[src/rtl/qpsk_demapper.sv]
// rtl/qpsk_demapper.sv - hard-decision QPSK demapper packing sign bits of I/Q symbols into words
// and counting low-confidence components per word.
module qpsk_demapper #(
  parameter int DATA_WIDTH = 16,
  parameter int IQ_WIDTH = 16,
  parameter logic signed [IQ_WIDTH-1:0] WEAK_THRESHOLD = 16'sd4096
) (
  input  logic                              clk,
  input  logic                              rst,
  input  logic                              enable,
  input  logic                              sym_valid,
  output logic                              sym_ready,
  input  logic [IQ_WIDTH-1:0]               sym_i,
  input  logic [IQ_WIDTH-1:0]               sym_q,
  output logic                              data_valid,
  input  logic                              data_ready,
  output logic [DATA_WIDTH-1:0]             data_out,
  output logic [$clog2(DATA_WIDTH+1)-1:0]   weak_count
);

  localparam int SYMS = DATA_WIDTH / 2;
  localparam int CW   = $clog2(DATA_WIDTH + 1);
  localparam int SCW  = (SYMS > 1) ? $clog2(SYMS) : 1;

  logic [SCW-1:0]        sym_cnt_q, sym_cnt_d;
  logic [DATA_WIDTH-1:0] acc_q, acc_d;
  logic [CW-1:0]         weak_acc_q, weak_acc_d;
  logic                  data_valid_q, data_valid_d;
  logic [DATA_WIDTH-1:0] data_out_q, data_out_d;
  logic [CW-1:0]         weak_count_q, weak_count_d;

  logic                  last_sym;
  logic                  xfer;
  logic [IQ_WIDTH:0]     ext_i, ext_q, abs_i, abs_q, thr_ext;
  logic                  weak_i, weak_q;
  logic [CW-1:0]         weak_inc;
  logic [DATA_WIDTH-1:0] acc_upd;

  // Magnitude is taken one bit wider so the most negative sample stays large.
  always_comb begin
    ext_i   = {sym_i[IQ_WIDTH-1], sym_i};
    ext_q   = {sym_q[IQ_WIDTH-1], sym_q};
    abs_i   = sym_i[IQ_WIDTH-1] ? (~ext_i + {{IQ_WIDTH{1'b0}}, 1'b1}) : ext_i;
    abs_q   = sym_q[IQ_WIDTH-1] ? (~ext_q + {{IQ_WIDTH{1'b0}}, 1'b1}) : ext_q;
    thr_ext = {WEAK_THRESHOLD[IQ_WIDTH-1], WEAK_THRESHOLD};
    weak_i  = $signed(abs_i) < $signed(thr_ext);
    weak_q  = $signed(abs_q) < $signed(thr_ext);
    weak_inc = {{(CW-1){1'b0}}, weak_i} + {{(CW-1){1'b0}}, weak_q};
  end

  always_comb begin
    acc_upd = acc_q;
    for (int k = 0; k < SYMS; k++) begin
      if (sym_cnt_q == SCW'(k)) begin
        acc_upd[2*k]   = sym_i[IQ_WIDTH-1];
        acc_upd[2*k+1] = sym_q[IQ_WIDTH-1];
      end
    end
  end

  // Only the word-completing symbol waits for the output register to free up.
  always_comb begin
    last_sym  = (sym_cnt_q == SCW'(SYMS - 1));
    sym_ready = enable && !(last_sym && data_valid_q && !data_ready);
    xfer      = sym_valid && sym_ready;
  end

  always_comb begin
    sym_cnt_d    = sym_cnt_q;
    acc_d        = acc_q;
    weak_acc_d   = weak_acc_q;
    data_valid_d = data_valid_q;
    data_out_d   = data_out_q;
    weak_count_d = weak_count_q;

    if (data_valid_q && data_ready) begin
      data_valid_d = 1'b0;
    end

    if (xfer) begin
      if (last_sym) begin
        sym_cnt_d    = '0;
        acc_d        = '0;
        weak_acc_d   = '0;
        data_out_d   = acc_upd;
        weak_count_d = weak_acc_q + weak_inc;
        data_valid_d = 1'b1;
      end else begin
        sym_cnt_d  = sym_cnt_q + SCW'(1);
        acc_d      = acc_upd;
        weak_acc_d = weak_acc_q + weak_inc;
      end
    end
  end

  always_ff @(posedge clk or posedge rst) begin
    if (rst) begin
      sym_cnt_q    <= '0;
      acc_q        <= '0;
      weak_acc_q   <= '0;
      data_valid_q <= 1'b0;
      data_out_q   <= '0;
      weak_count_q <= '0;
    end else begin
      sym_cnt_q    <= sym_cnt_d;
      acc_q        <= acc_d;
      weak_acc_q   <= weak_acc_d;
      data_valid_q <= data_valid_d;
      data_out_q   <= data_out_d;
      weak_count_q <= weak_count_d;
    end
  end

  assign data_valid = data_valid_q;
  assign data_out   = data_out_q;
  assign weak_count = weak_count_q;

endmodule

[config.mk]
export PLATFORM = asap7
export DESIGN_NAME = qpsk_demapper
export DESIGN_NICKNAME = d
export VERILOG_FILES = /design/src/rtl/qpsk_demapper.sv
export SDC_FILE = /design/constraint.sdc
export NUM_CORES = 1
export LEC_CHECK = 0
export BUFFER_PORTS_ARGS = -buffer_cell BUFx2_ASAP7_75t_R
export CORE_MARGIN = 0.5
export CORE_UTILIZATION = 50
export CORNER = TC
export CTS_BUF_LIST = BUFx16f_ASAP7_75t_R
export CTS_CLUSTER_DIAMETER = 40
export DETAILED_ROUTE_END_ITERATION = 6
export PLACE_DENSITY = 0.77
export SETUP_SLACK_MARGIN = 40.0
export SLEW_MARGIN = 25
export SYNTH_ARGS = -nofsm -noshare
export SYNTH_HDL_FRONTEND = slang
export SYNTH_SLANG_ARGS = --single-unit
[constraint.sdc]
# times in ps, capacitances in fF
create_clock -name clk -period 340 [get_ports clk]
set_clock_uncertainty 5 [all_clocks]
set_input_delay 68 -clock clk [delete_from_list [all_inputs] [get_ports clk]]
set_output_delay 68 -clock clk [all_outputs]
set_load 5 [all_outputs]
==> results of run 1 <==
-- cells in the mapped netlist --
cell	n
NAND3x1	2
NOR2x1	3
AND2x2	7
BUFx6f	3
OAI22x1	3
OAI21x1	5
FAx1	1
NAND2x1	3
OR3x1	7
BUFx3	1
NAND2x2	2
AO221x2	1
DFFASRHQNx1	44
XNOR2x2	3
AO32x1	6
AO32x2	8
OA211x2	1
OA21x2	7
NOR3x1	1
INVx1	46
AOI21x1	3
AND3x1	7
OR4x1	18
OR5x1	1
AND4x1	9
XOR2x2	1
BUFx2	16
BUFx4f	1
OA31x2	14
AO31x2	6
AO21x1	29
TIEHIx1	1
-- flip-flops by register name, summed over array words and instances (netlist names) --
signal      count
acc_q          14
data_out       16
data_valid      1
sym_cnt_q       3
weak_count      5
weak_acc_q      5
-- power groups by stage --
stage | registers (W) | clock network, W | logic [W]
2_1_floorplan | 0.000289 | 0 | 0.000442
3_3_place_gp | 0.000293 | 0 | 0.000504
3_5_place_dp | 0.000295 | 0 | 0.000511
4_1_cts | 0.000292 | 0.000162 | 0.000516
5_1_grt | 0.000295 | 0.000166 | 0.000538
6_report | 0.000291 | 0.000161 | 0.000517
-- metrics by stage --
| stage | hold slack, ps | util (%) | area [sq um] | worst slack (ps) | total power, W |
|---|---|---|---|---|---|
| 2_1_floorplan | 50.3 | - | 40.4 | 9.07 | 0.000731 |
| 3_3_place_gp | 52.1 | 61.0 | 45.8 | 5.75 | 0.000798 |
| 3_5_place_dp | 52.7 | 61.0 | 45.8 | 1.21 | 0.000806 |
| 4_1_cts | 52.8 | 63.5 | 47.7 | 46.1 | 0.000970 |
| 5_1_grt | 53.6 | 63.6 | 47.8 | 40.1 | 0.000999 |
| 6_report | 52.4 | 63.6 | 47.8 | 47.2 | 0.000969 |
-- critical path, cell delays in order --
cell,delay [ps]
BUFx2,15
OR4x1,36
OR3x1,30
AO21x1,26
FAx1,42
OR3x1,32
XNOR2x2,41
OAI22x1,15
-- cell type report --
type                       instances  share of cell area (%)
multi-input combinational        148                    37.6
sequential                        44                    34.9
timing repair buffer              71                    11.7
inverter                          46                    4.21
tie                               44                    4.03
tap                               64                    3.91
clock buffer                       5                    3.36
clock inverter                     3                   0.305
-- cell families after synthesis --
group / synth area share, %
AO/OA/AOI/OAI: 28.9
XOR/XNOR: 1.67
adder cells (fa/ha/maj): 0.530
flip-flops: 43.3
other: 0.114
buffers and inverters: 9.92
AND/OR/NAND/NOR: 15.6
-- per-layer routing --
| layer | wire (microns) | global-route usage (%) |
|---|---|---|
| M7 | 0 | 0 |
| M6 | 0 | 0 |
| M5 | 22 | 2.92 |
| M4 | 76 | 2.73 |
| M3 | 376 | 19.8 |
| M2 | 242 | 20.5 |
-- path summary, 6_finish.rpt --
kind | cells past startpoint | endpoint | start | slack, ps
max | 8 | weak_acc_q[3]$_DFFE_PP0P_ | sym_q[11] | 47
min | 1 | weak_acc_q[0]$_DFFE_PP0P_ | weak_acc_q[0]$_DFFE_PP0P_ | 52
max reg2reg | 3 | data_out[9]$_DFFE_PP0P_ | data_valid$_DFF_PP0_ | 50
min reg2reg | 1 | weak_acc_q[0]$_DFFE_PP0P_ | weak_acc_q[0]$_DFFE_PP0P_ | 52
max in group asynchronous | 3 | data_out[10]$_DFFE_PP0P_ | rst | 183
min in group asynchronous | 2 | weak_count[1]$_DFFE_PP0P_ | rst | 57
-- timing repair --
| action | CTS | global route |
|---|---|---|
| hold buffers | 0 | 0 |
| endpoints found under the setup margin | 1 | 2 |
| pin swaps | 1 | 8 |
| setup buffers | 2 | 0 |
| resized for setup | 0 | 3 |
==> key figures, run 1 <==
Final layout
  • Commonest non-fill, non-tap cell in the layout: BUFx2
  • Fraction of layout cells with a size suffix above 1: 35.2%
  • Storage element area: 16.7 sq um
  • Most frequent cells in the layout: BUFx2, INVx1, DFFASRHQNx1, TIEHIx1, AO21x1
  • Net count, final: 398
  • Area delta synth->final: 24.0%
  • Layout Cells excl Fill: 425
  • Layout fillers: 361
  • Diodes inserted: 0
  • Multi-input gate area: 18.0 sq um

Synth
  • Synthesized cell area: 38.5 sq um
  • Seq/Total Area, Yosys: 43.3%
  • Synth top area share: 43.3%
  • #FFs+latches synth: 44
  • Post-synthesis cell count: 260
  • Cell variety after synth: 32
  • Synth top area cells: DFFASRHQNx1, OA31x2, AO21x1
  • YS warnings: 1
  • Area leader, netlist: DFFASRHQNx1
  • Syn Area/Cell: 0.148 sq um

Routing
  • Drt via density: 6.74
  • Routed vias: 2864
  • # DRC: 0
  • Routed WL per cell: 1.69 microns
  • Drt total wl: 718 microns
  • Drt first pass iters: 4
  • First DRT Iteration DRCs: 100
  • Post-DRT Antenna Nets: 0

Global route
  • First-pass GRT wire length: 1.20 mm
  • Remaining Overflow, GRT: 0
  • Largest net degree at the start of global routing: 29
  • Tot GR Track Use: 9.42%
  • Number of global-route vias before repair: 2721

STA
  • Max Fclk: 3410 MHz
  • Final setup fails: 0
  • Worst Tran Pin Value: 148 ps
  • Min Tclk post-route: 293 ps
  • Final TNS setup: 0 ps
  • RSZ-0062 raised after global routing: no
  • Tcrit/Tclk final: 86.1%
  • Relative slew slack: 53.7%
  • Final slew viol count: 0
  • Hold Vio Cnt, Final: 0

Placement
  • # port buffers: 59
  • Dpl hpwl: 520 microns
  • Cell Count Post-Placement: 415
  • GPL Wtd Cong: 0.553

Outcome
  • Status: completed

Power
  • Net Sw Frac: 40.1%
  • Pint: 0.000580 W
  • Peak VDD IR: 5.21 mV
  • Clock power share: 16.6%
  • Sw power: 0.000388 W
  • P_leak: 30.8 nW
  • Combinational power share: 53.3%
  • Power per cell area: 20300 mW/mm^2
  • Seq pwr share: 30.1%

CTS
  • CTS buffer count: 5
  • Clk slew on worst S/H paths: 11 ps
  • H-tree levels: 2
  • Clock Path Buffers: 2
  • TritonCTS clock tree: built
  • Clock sinks: 44
  • Root buf cell: BUFx16f
  • Later-pin clock latency in the skew report: 40 ps

Setup path
  • Signal arrival time at the worst endpoint: 306 ps
  • CP Launch Type: input pin
  • WS Path Type: in2reg
  • CP endpoint kind: register
  • Critical path fanouts, max: 4
  • Worst path required time: 353 ps

Die
  • CORE AREA: 75.1 sq um
  • Die X-Extent: 9.78 microns
  • Io pins: 60
  • Die Area: 95.6 sq um
  • Rows: 32
  • Initial core utilization: 51.3%
  • Die height: 9.78 microns

Job
  • Max-cap violations: 0

Min path
  • Worst Hold Class: reg2reg
Note: power is estimated with default switching activity, not from simulation.
==> run 2, diff against run 1 <==
==> constraint.sdc (replaced) <==
# times in ps, capacitances in fF
create_clock -name clk -period 340 [get_ports clk]
set_clock_uncertainty 5 [all_clocks]
set_input_delay 68 -clock clk [delete_from_list [all_inputs] [get_ports clk]]
set_output_delay 68 -clock clk [all_outputs]
set_load 1 [all_outputs]
==> run 2 against run 1 <==
Global-route usage decreased by 0.39 points. Utilization decreased by 0.097 points. Sequential power is essentially flat. Fmax is 0.40% lower. Largest cell class unchanged. Highest routed layer unchanged.
==> key figures, run 2 (synthesis results as in run 1) <==
STA
  • Final setup fails: 0
  • Tcrit/Tclk final: 86.5%
  • RSZ-0062 raised after global routing: no
  • Setup ws final: 46.0 ps
  • Hold Vio Cnt, Final: 0
  • Worst Tran Pin Value: 130 ps
  • Min Tclk post-route: 294 ps
  • Max Fclk: 3400 MHz
  • Relative slew slack: 59.5%
  • Final slew viol count: 0
  • Final TNS setup: 0 ps

Global route
  • First-pass GRT wire length: 1.16 mm
  • Tot GR Track Use: 9.04%
  • Largest net degree at the start of global routing: 45
  • Remaining Overflow, GRT: 0
  • Number of global-route vias before repair: 2682

CTS
  • TritonCTS clock tree: built
  • Clk slew on worst S/H paths: 11 ps
  • H-tree levels: 2
  • Later-pin clock latency in the skew report: 41 ps
  • CTS buffer count: 5
  • Clock sinks: 44
  • Clock Path Buffers: 2
  • Root buf cell: BUFx16f

Die
  • Die Area: 95.6 sq um
  • Initial core utilization: 51.3%
  • Die height: 9.78 microns
  • CORE AREA: 75.1 sq um
  • Die X-Extent: 9.78 microns
  • Io pins: 60
  • Rows: 32

Final layout
  • Net count, final: 398
  • Most frequent cells in the layout: BUFx2, INVx1, DFFASRHQNx1, TIEHIx1, AO21x1
  • Largest register FFs: 16
  • Commonest non-fill, non-tap cell in the layout: BUFx2
  • Diodes inserted: 0
  • Layout Cells excl Fill: 424
  • Fraction of layout cells with a size suffix above 1: 35.3%
  • Area delta synth->final: 23.9%

Power
  • Clock power share: 17.7%
  • Net Sw Frac: 35.9%
  • Combinational power share: 50.0%
  • Seq pwr share: 32.3%
  • Peak VDD IR: 6.86 mV
  • Power per cell area: 18900 mW/mm^2
  • Pwr Total: 0.000900 W
  • Sw power: 0.000323 W
  • Pint: 0.000577 W
  • P_leak: 30.8 nW

Setup path
  • Critical path fanouts, max: 5
  • Critical Path End: sym_ready
  • CP Launch Type: register
  • CP Depth: 3
  • Critical Path Start: data_valid$_DFF_PP0_
  • CP bufs+invs: 1
  • Worst path required time: 267 ps
  • R2r endpoint: data_out[9]$_DFFE_PP0P_
  • R2r startpoint: data_valid$_DFF_PP0_
  • Register-to-Register Path Depth: 3
  • WS Path Type: reg2out
  • CP max stage cell: DFFASRHQNx1
  • Crit path cell chain: OR5x1 -> AND2x2 -> BUFx2
  • Signal arrival time at the worst endpoint: 221 ps
  • Max incr delay on CP: 75 ps
  • Reg2reg setup slack: 54 ps
  • Family with the most delay on the worst path: simple AND/OR/NAND/NOR gates
  • CP endpoint kind: output pin

Routing
  • # DRC: 0
  • Drt total wl: 681 microns
  • First DRT Iteration DRCs: 75
  • Routed WL per cell: 1.61 microns
  • Routed vias: 2840
  • Post-DRT Antenna Nets: 0
  • Drt via density: 6.70
  • Drt first pass iters: 3

Outcome
  • Status: completed

Placement
  • Cell Count Post-Placement: 415
  • Post-Place Worst Slack: 0.788 ps
  • Dpl hpwl: 500 microns
  • GPL Wtd Cong: 0.556
  • # port buffers: 59

Job
  • Max-cap violations: 0

Min path
  • Worst Hold Class: reg2reg
==> run 2: cell count changes in the layout (fill, tap and decap cells not counted) <==
cell,change
BUFx2,-2
INVx1,-1
BUFx6f,-1
BUFx3,+3
==> run 2: worst min-delay path by stage <==
stage,start,to,slack (ps),depth (start not counted)
5_1_grt,weak_count[0]$_DFFE_PP0P_,weak_count[0]$_DFFE_PP0P_,55,1
4_1_cts,weak_acc_q[0]$_DFFE_PP0P_,weak_acc_q[0]$_DFFE_PP0P_,53,1
6_report,weak_count[0]$_DFFE_PP0P_,weak_count[0]$_DFFE_PP0P_,53,1
3_3_place_gp,weak_acc_q[0]$_DFFE_PP0P_,weak_acc_q[0]$_DFFE_PP0P_,52,1
2_1_floorplan,weak_acc_q[0]$_DFFE_PP0P_,weak_acc_q[0]$_DFFE_PP0P_,50,1
3_5_place_dp,weak_acc_q[0]$_DFFE_PP0P_,weak_acc_q[0]$_DFFE_PP0P_,53,1
==> run 2: stage by stage <==
stage / area, sq um / utilization (%) / hold slack [ps]
floorplan: 40.4 / - / 50.3
global placement: 45.7 / 60.9 / 52.2
detailed placement: 45.7 / 60.9 / 53.5
CTS: 47.4 / 63.2 / 53.4
global route: 47.7 / 63.5 / 55.1
finish: 47.7 / 63.5 / 53.2
==> run 2: layer usage <==
metal | share of wire (%) | global-route usage, % | vias up | wire length, microns
M5 | 2.8 | 2.62 | 0 | 19
M4 | 12 | 3.19 | 26 | 79
M6 | 0 | 0 | 0 | 0
M2 | 35 | 20.2 | 1532 | 236
M3 | 51 | 18.2 | 207 | 346
M1 | - | - | 1075 | -
M7 | 0 | 0 | - | 0
==> run 2: power by group through the flow <==
stage	Clock (W)	Combinational [W]	Sequential, W
final	0.000159	0.000450	0.000290
after detailed placement	0	0.000448	0.000293
after floorplan	0	0.000381	0.000289
after global routing	0.000165	0.000472	0.000294
after CTS	0.000161	0.000449	0.000291
after global placement	0	0.000443	0.000292
==> run 2: repair_timing <==
item,in CTS,in global routing
setup buffers,0,2
hold buffers,0,0
setup endpoints to repair,0,3
gates resized for setup,0,5
==> run 2: layout make-up <==
cell class                 instances  area [sq um]
fill                             401          27.4
multi-input combinational        148          18.0
sequential                        44          16.7
timing repair buffer              71          5.54
inverter                          46          2.01
tie                               44          1.92
tap                               64          1.87
clock buffer                       5          1.60
clock inverter                     2         0.102
==> run 2: worst reg2reg max path, stage by stage, from the launching register on <==
cell	delay [ps]
DFFASRHQNx1	75
OA211x2	71
NAND2x2	65
OA31x2	51
==> run 3, diff against run 2 <==
--- a/config.mk
+++ b/config.mk
@@ -7,12 +7,12 @@
 export LEC_CHECK = 0
 export BUFFER_PORTS_ARGS = -buffer_cell BUFx2_ASAP7_75t_R
 export CORE_MARGIN = 0.5
-export CORE_UTILIZATION = 50
+export CORE_UTILIZATION = 51
 export CORNER = TC
 export CTS_BUF_LIST = BUFx16f_ASAP7_75t_R
 export CTS_CLUSTER_DIAMETER = 40
 export DETAILED_ROUTE_END_ITERATION = 6
-export PLACE_DENSITY = 0.77
+export PLACE_DENSITY = 0.76
 export SETUP_SLACK_MARGIN = 40.0
 export SLEW_MARGIN = 25
 export SYNTH_ARGS = -nofsm -noshare
==> constraint.sdc (replaced) <==
# times in ps, capacitances in fF
create_clock -name clk -period 275 [get_ports clk]
set_clock_uncertainty 5 [all_clocks]
set_input_delay 55 -clock clk [delete_from_list [all_inputs] [get_ports clk]]
set_output_delay 55 -clock clk [all_outputs]
set_load 1 [all_outputs]
==> run 3 against run 2 <==
Final area is 9.8% higher. Worst hold slack worse by 18 ps. Sequential cell count stayed put. Total power grew 39%. Worst setup slack lost 46 ps. Sequential share of layout area is 3.1 points lower. Combinational power is 53% higher. First-iteration DRC count up 19%. Routed wire length up 30%. Critical path type is now in2reg. Highest routed layer unchanged.
==> key figures, run 3 (synthesis results as in run 1) <==
Outcome
  • Status: completed

Final layout
  • Most frequent cells in the layout: BUFx2, INVx1, DFFASRHQNx1, TIEHIx1, BUFx3
  • Fin area: 52.3 sq um
  • Fraction of layout cells with a size suffix above 1: 41.7%
  • Commonest non-fill, non-tap cell in the layout: BUFx2
  • Area delta synth->final: 35.9%
  • Net count, final: 428
  • Layout fillers: 359
  • Largest register FFs: 16
  • Diodes inserted: 0

STA
  • Hold WS: 35.5 ps
  • Max Fclk: 3640 MHz
  • Final slew viol count: 0
  • Hold Vio Cnt, Final: 0
  • RSZ-0062 raised after global routing: yes
  • Tcrit/Tclk final: 99.8%
  • Final setup fails: 0
  • Min Tclk post-route: 275 ps
  • Worst Tran Pin Value: 115 ps
  • Relative slew slack: 64.0%

Setup path
  • R2r endpoint: weak_acc_q[1]$_DFFE_PP0P_
  • Max incr delay on CP: 41 ps
  • Reg2reg setup slack: 31 ps
  • CP max stage cell: XNOR2x2
  • Family with the most delay on the worst path: simple AND/OR/NAND/NOR gates
  • Signal arrival time at the worst endpoint: 287 ps
  • Worst path required time: 287 ps
  • CP endpoint kind: register
  • WS Path Type: in2reg
  • Register-to-Register Path Depth: 6
  • Most frequent CP cell: OR3x1
  • Crit path cell chain: BUFx6f -> OR4x1 -> OR3x1 -> AO21x1 -> FAx1 -> OR3x1 -> XNOR2x2 -> OAI22x1
  • Critical path fanouts, max: 3
  • CP Launch Type: input pin
  • R2r startpoint: sym_cnt_q[0]$_DFFE_PP0P_
  • CP bufs+invs: 1

Die
  • Die Area: 93.9 sq um
  • Initial core utilization: 51.6%
  • Rows: 32
  • CORE AREA: 74.6 sq um
  • Io pins: 60
  • Die height: 9.69 microns
  • Die X-Extent: 9.69 microns

CTS
  • Clock sinks: 44
  • Root buf cell: BUFx16f
  • CTS buffer count: 5
  • Hold Buf Count CTS: 0
  • Clock Path Buffers: 2
  • Later-pin clock latency in the skew report: 40 ps
  • H-tree levels: 2
  • Clk slew on worst S/H paths: 11 ps
  • TritonCTS clock tree: built

Global route
  • Tot GR Track Use: 11.6%
  • Number of global-route vias before repair: 2888
  • First-pass GRT wire length: 1.33 mm
  • Remaining Overflow, GRT: 0
  • Largest net degree at the start of global routing: 33

Power
  • Power per cell area: 23800 mW/mm^2
  • Peak VDD IR: 6.39 mV
  • P_leak: 37.9 nW

Routing
  • Post-DRT Antenna Nets: 0
  • Drt first pass iters: 4
  • Routed WL per cell: 1.95 microns
  • # DRC: 0
  • Routed vias: 3076
  • First DRT Iteration DRCs: 89
  • Drt via density: 6.76
  • Drt total wl: 885 microns

Placement
  • Dpl hpwl: 546 microns
  • GPL Wtd Cong: 0.575
  • Post-place instance area: 46.5 sq um
  • # port buffers: 59

Job
  • Max-cap violations: 0

Min path
  • Worst Hold Class: in2async
-- run 3: layout make-up --
type | instances | area, sq um | share of cell area (%)
Clock buffer | 5 | 1.60 | 3.06
Clock inverter | 3 | 0.146 | 0.279
Inverter | 46 | 2.14 | 4.09
Multi-Input combinational cell | 151 | 18.7 | 35.7
Sequential cell | 44 | 16.7 | 31.9
Tap cell | 64 | 1.87 | 3.57
Tie cell | 44 | 1.92 | 3.68
Timing Repair Buffer | 98 | 9.27 | 17.7
-- run 3: power breakdown --
part	leakage [nW]	internal [W]	switching, W
clock	2.66	0.000128	0.0000724
combinational	27.8	0.000349	0.000338
sequential	7.45	0.000316	0.0000438
total	37.9	0.000793	0.000455
-- run 3: how the worst max path moves through the flow --
stage	from	to	slack, ps	cells after the start
floorplan	sym_i[5]	weak_acc_q[3]$_DFFE_PP0P_	-42	7
global placement	sym_i[5]	weak_acc_q[3]$_DFFE_PP0P_	-45	8
finish	sym_i[0]	weak_acc_q[3]$_DFFE_PP0P_	0.5	8
CTS	sym_q[3]	weak_acc_q[3]$_DFFE_PP0P_	-2	8
detailed placement	sym_i[5]	weak_acc_q[3]$_DFFE_PP0P_	-53	8
global route	sym_i[0]	weak_acc_q[1]$_DFFE_PP0P_	-3	9
-- run 3: per-layer routing --
metal | up-vias | part of all wire [%] | GRT usage [%] | wire length (microns)
M7 | - | 0 | 0 | 0
M4 | 32 | 9.7 | 2.93 | 86
M5 | 0 | 2.5 | 3.56 | 22
M6 | 0 | 0 | 0 | 0
M3 | 221 | 56 | 25.0 | 498
M2 | 1685 | 31 | 24.6 | 277
M1 | 1138 | - | - | -
-- run 3: what timing repair did --
item,in CTS,in global routing
cloned,5,1
hold endpoints to repair,0,0
setup buffers,13,6
setup endpoints to repair,41,39
pin swaps,25,25
resized for setup,31,30
-- run 3: through the flow --
| step | TNS (ps) | setup slack (ps) | cells | power (W) | util (%) |
|---|---|---|---|---|---|
| CTS | -1.58 | -1.58 | 448 | 0.00120 | 68.1 |
| global placement | -342 | -45.2 | 422 | 0.000930 | 62.3 |
| global route | -9.21 | -3.20 | 455 | 0.00128 | 70.1 |
| detailed placement | -406 | -52.8 | 422 | 0.000940 | 62.3 |
| finish | 0 | 0.487 | 455 | 0.00125 | 70.1 |
| floorplan | -215 | -41.6 | 303 | 0.000829 | - |
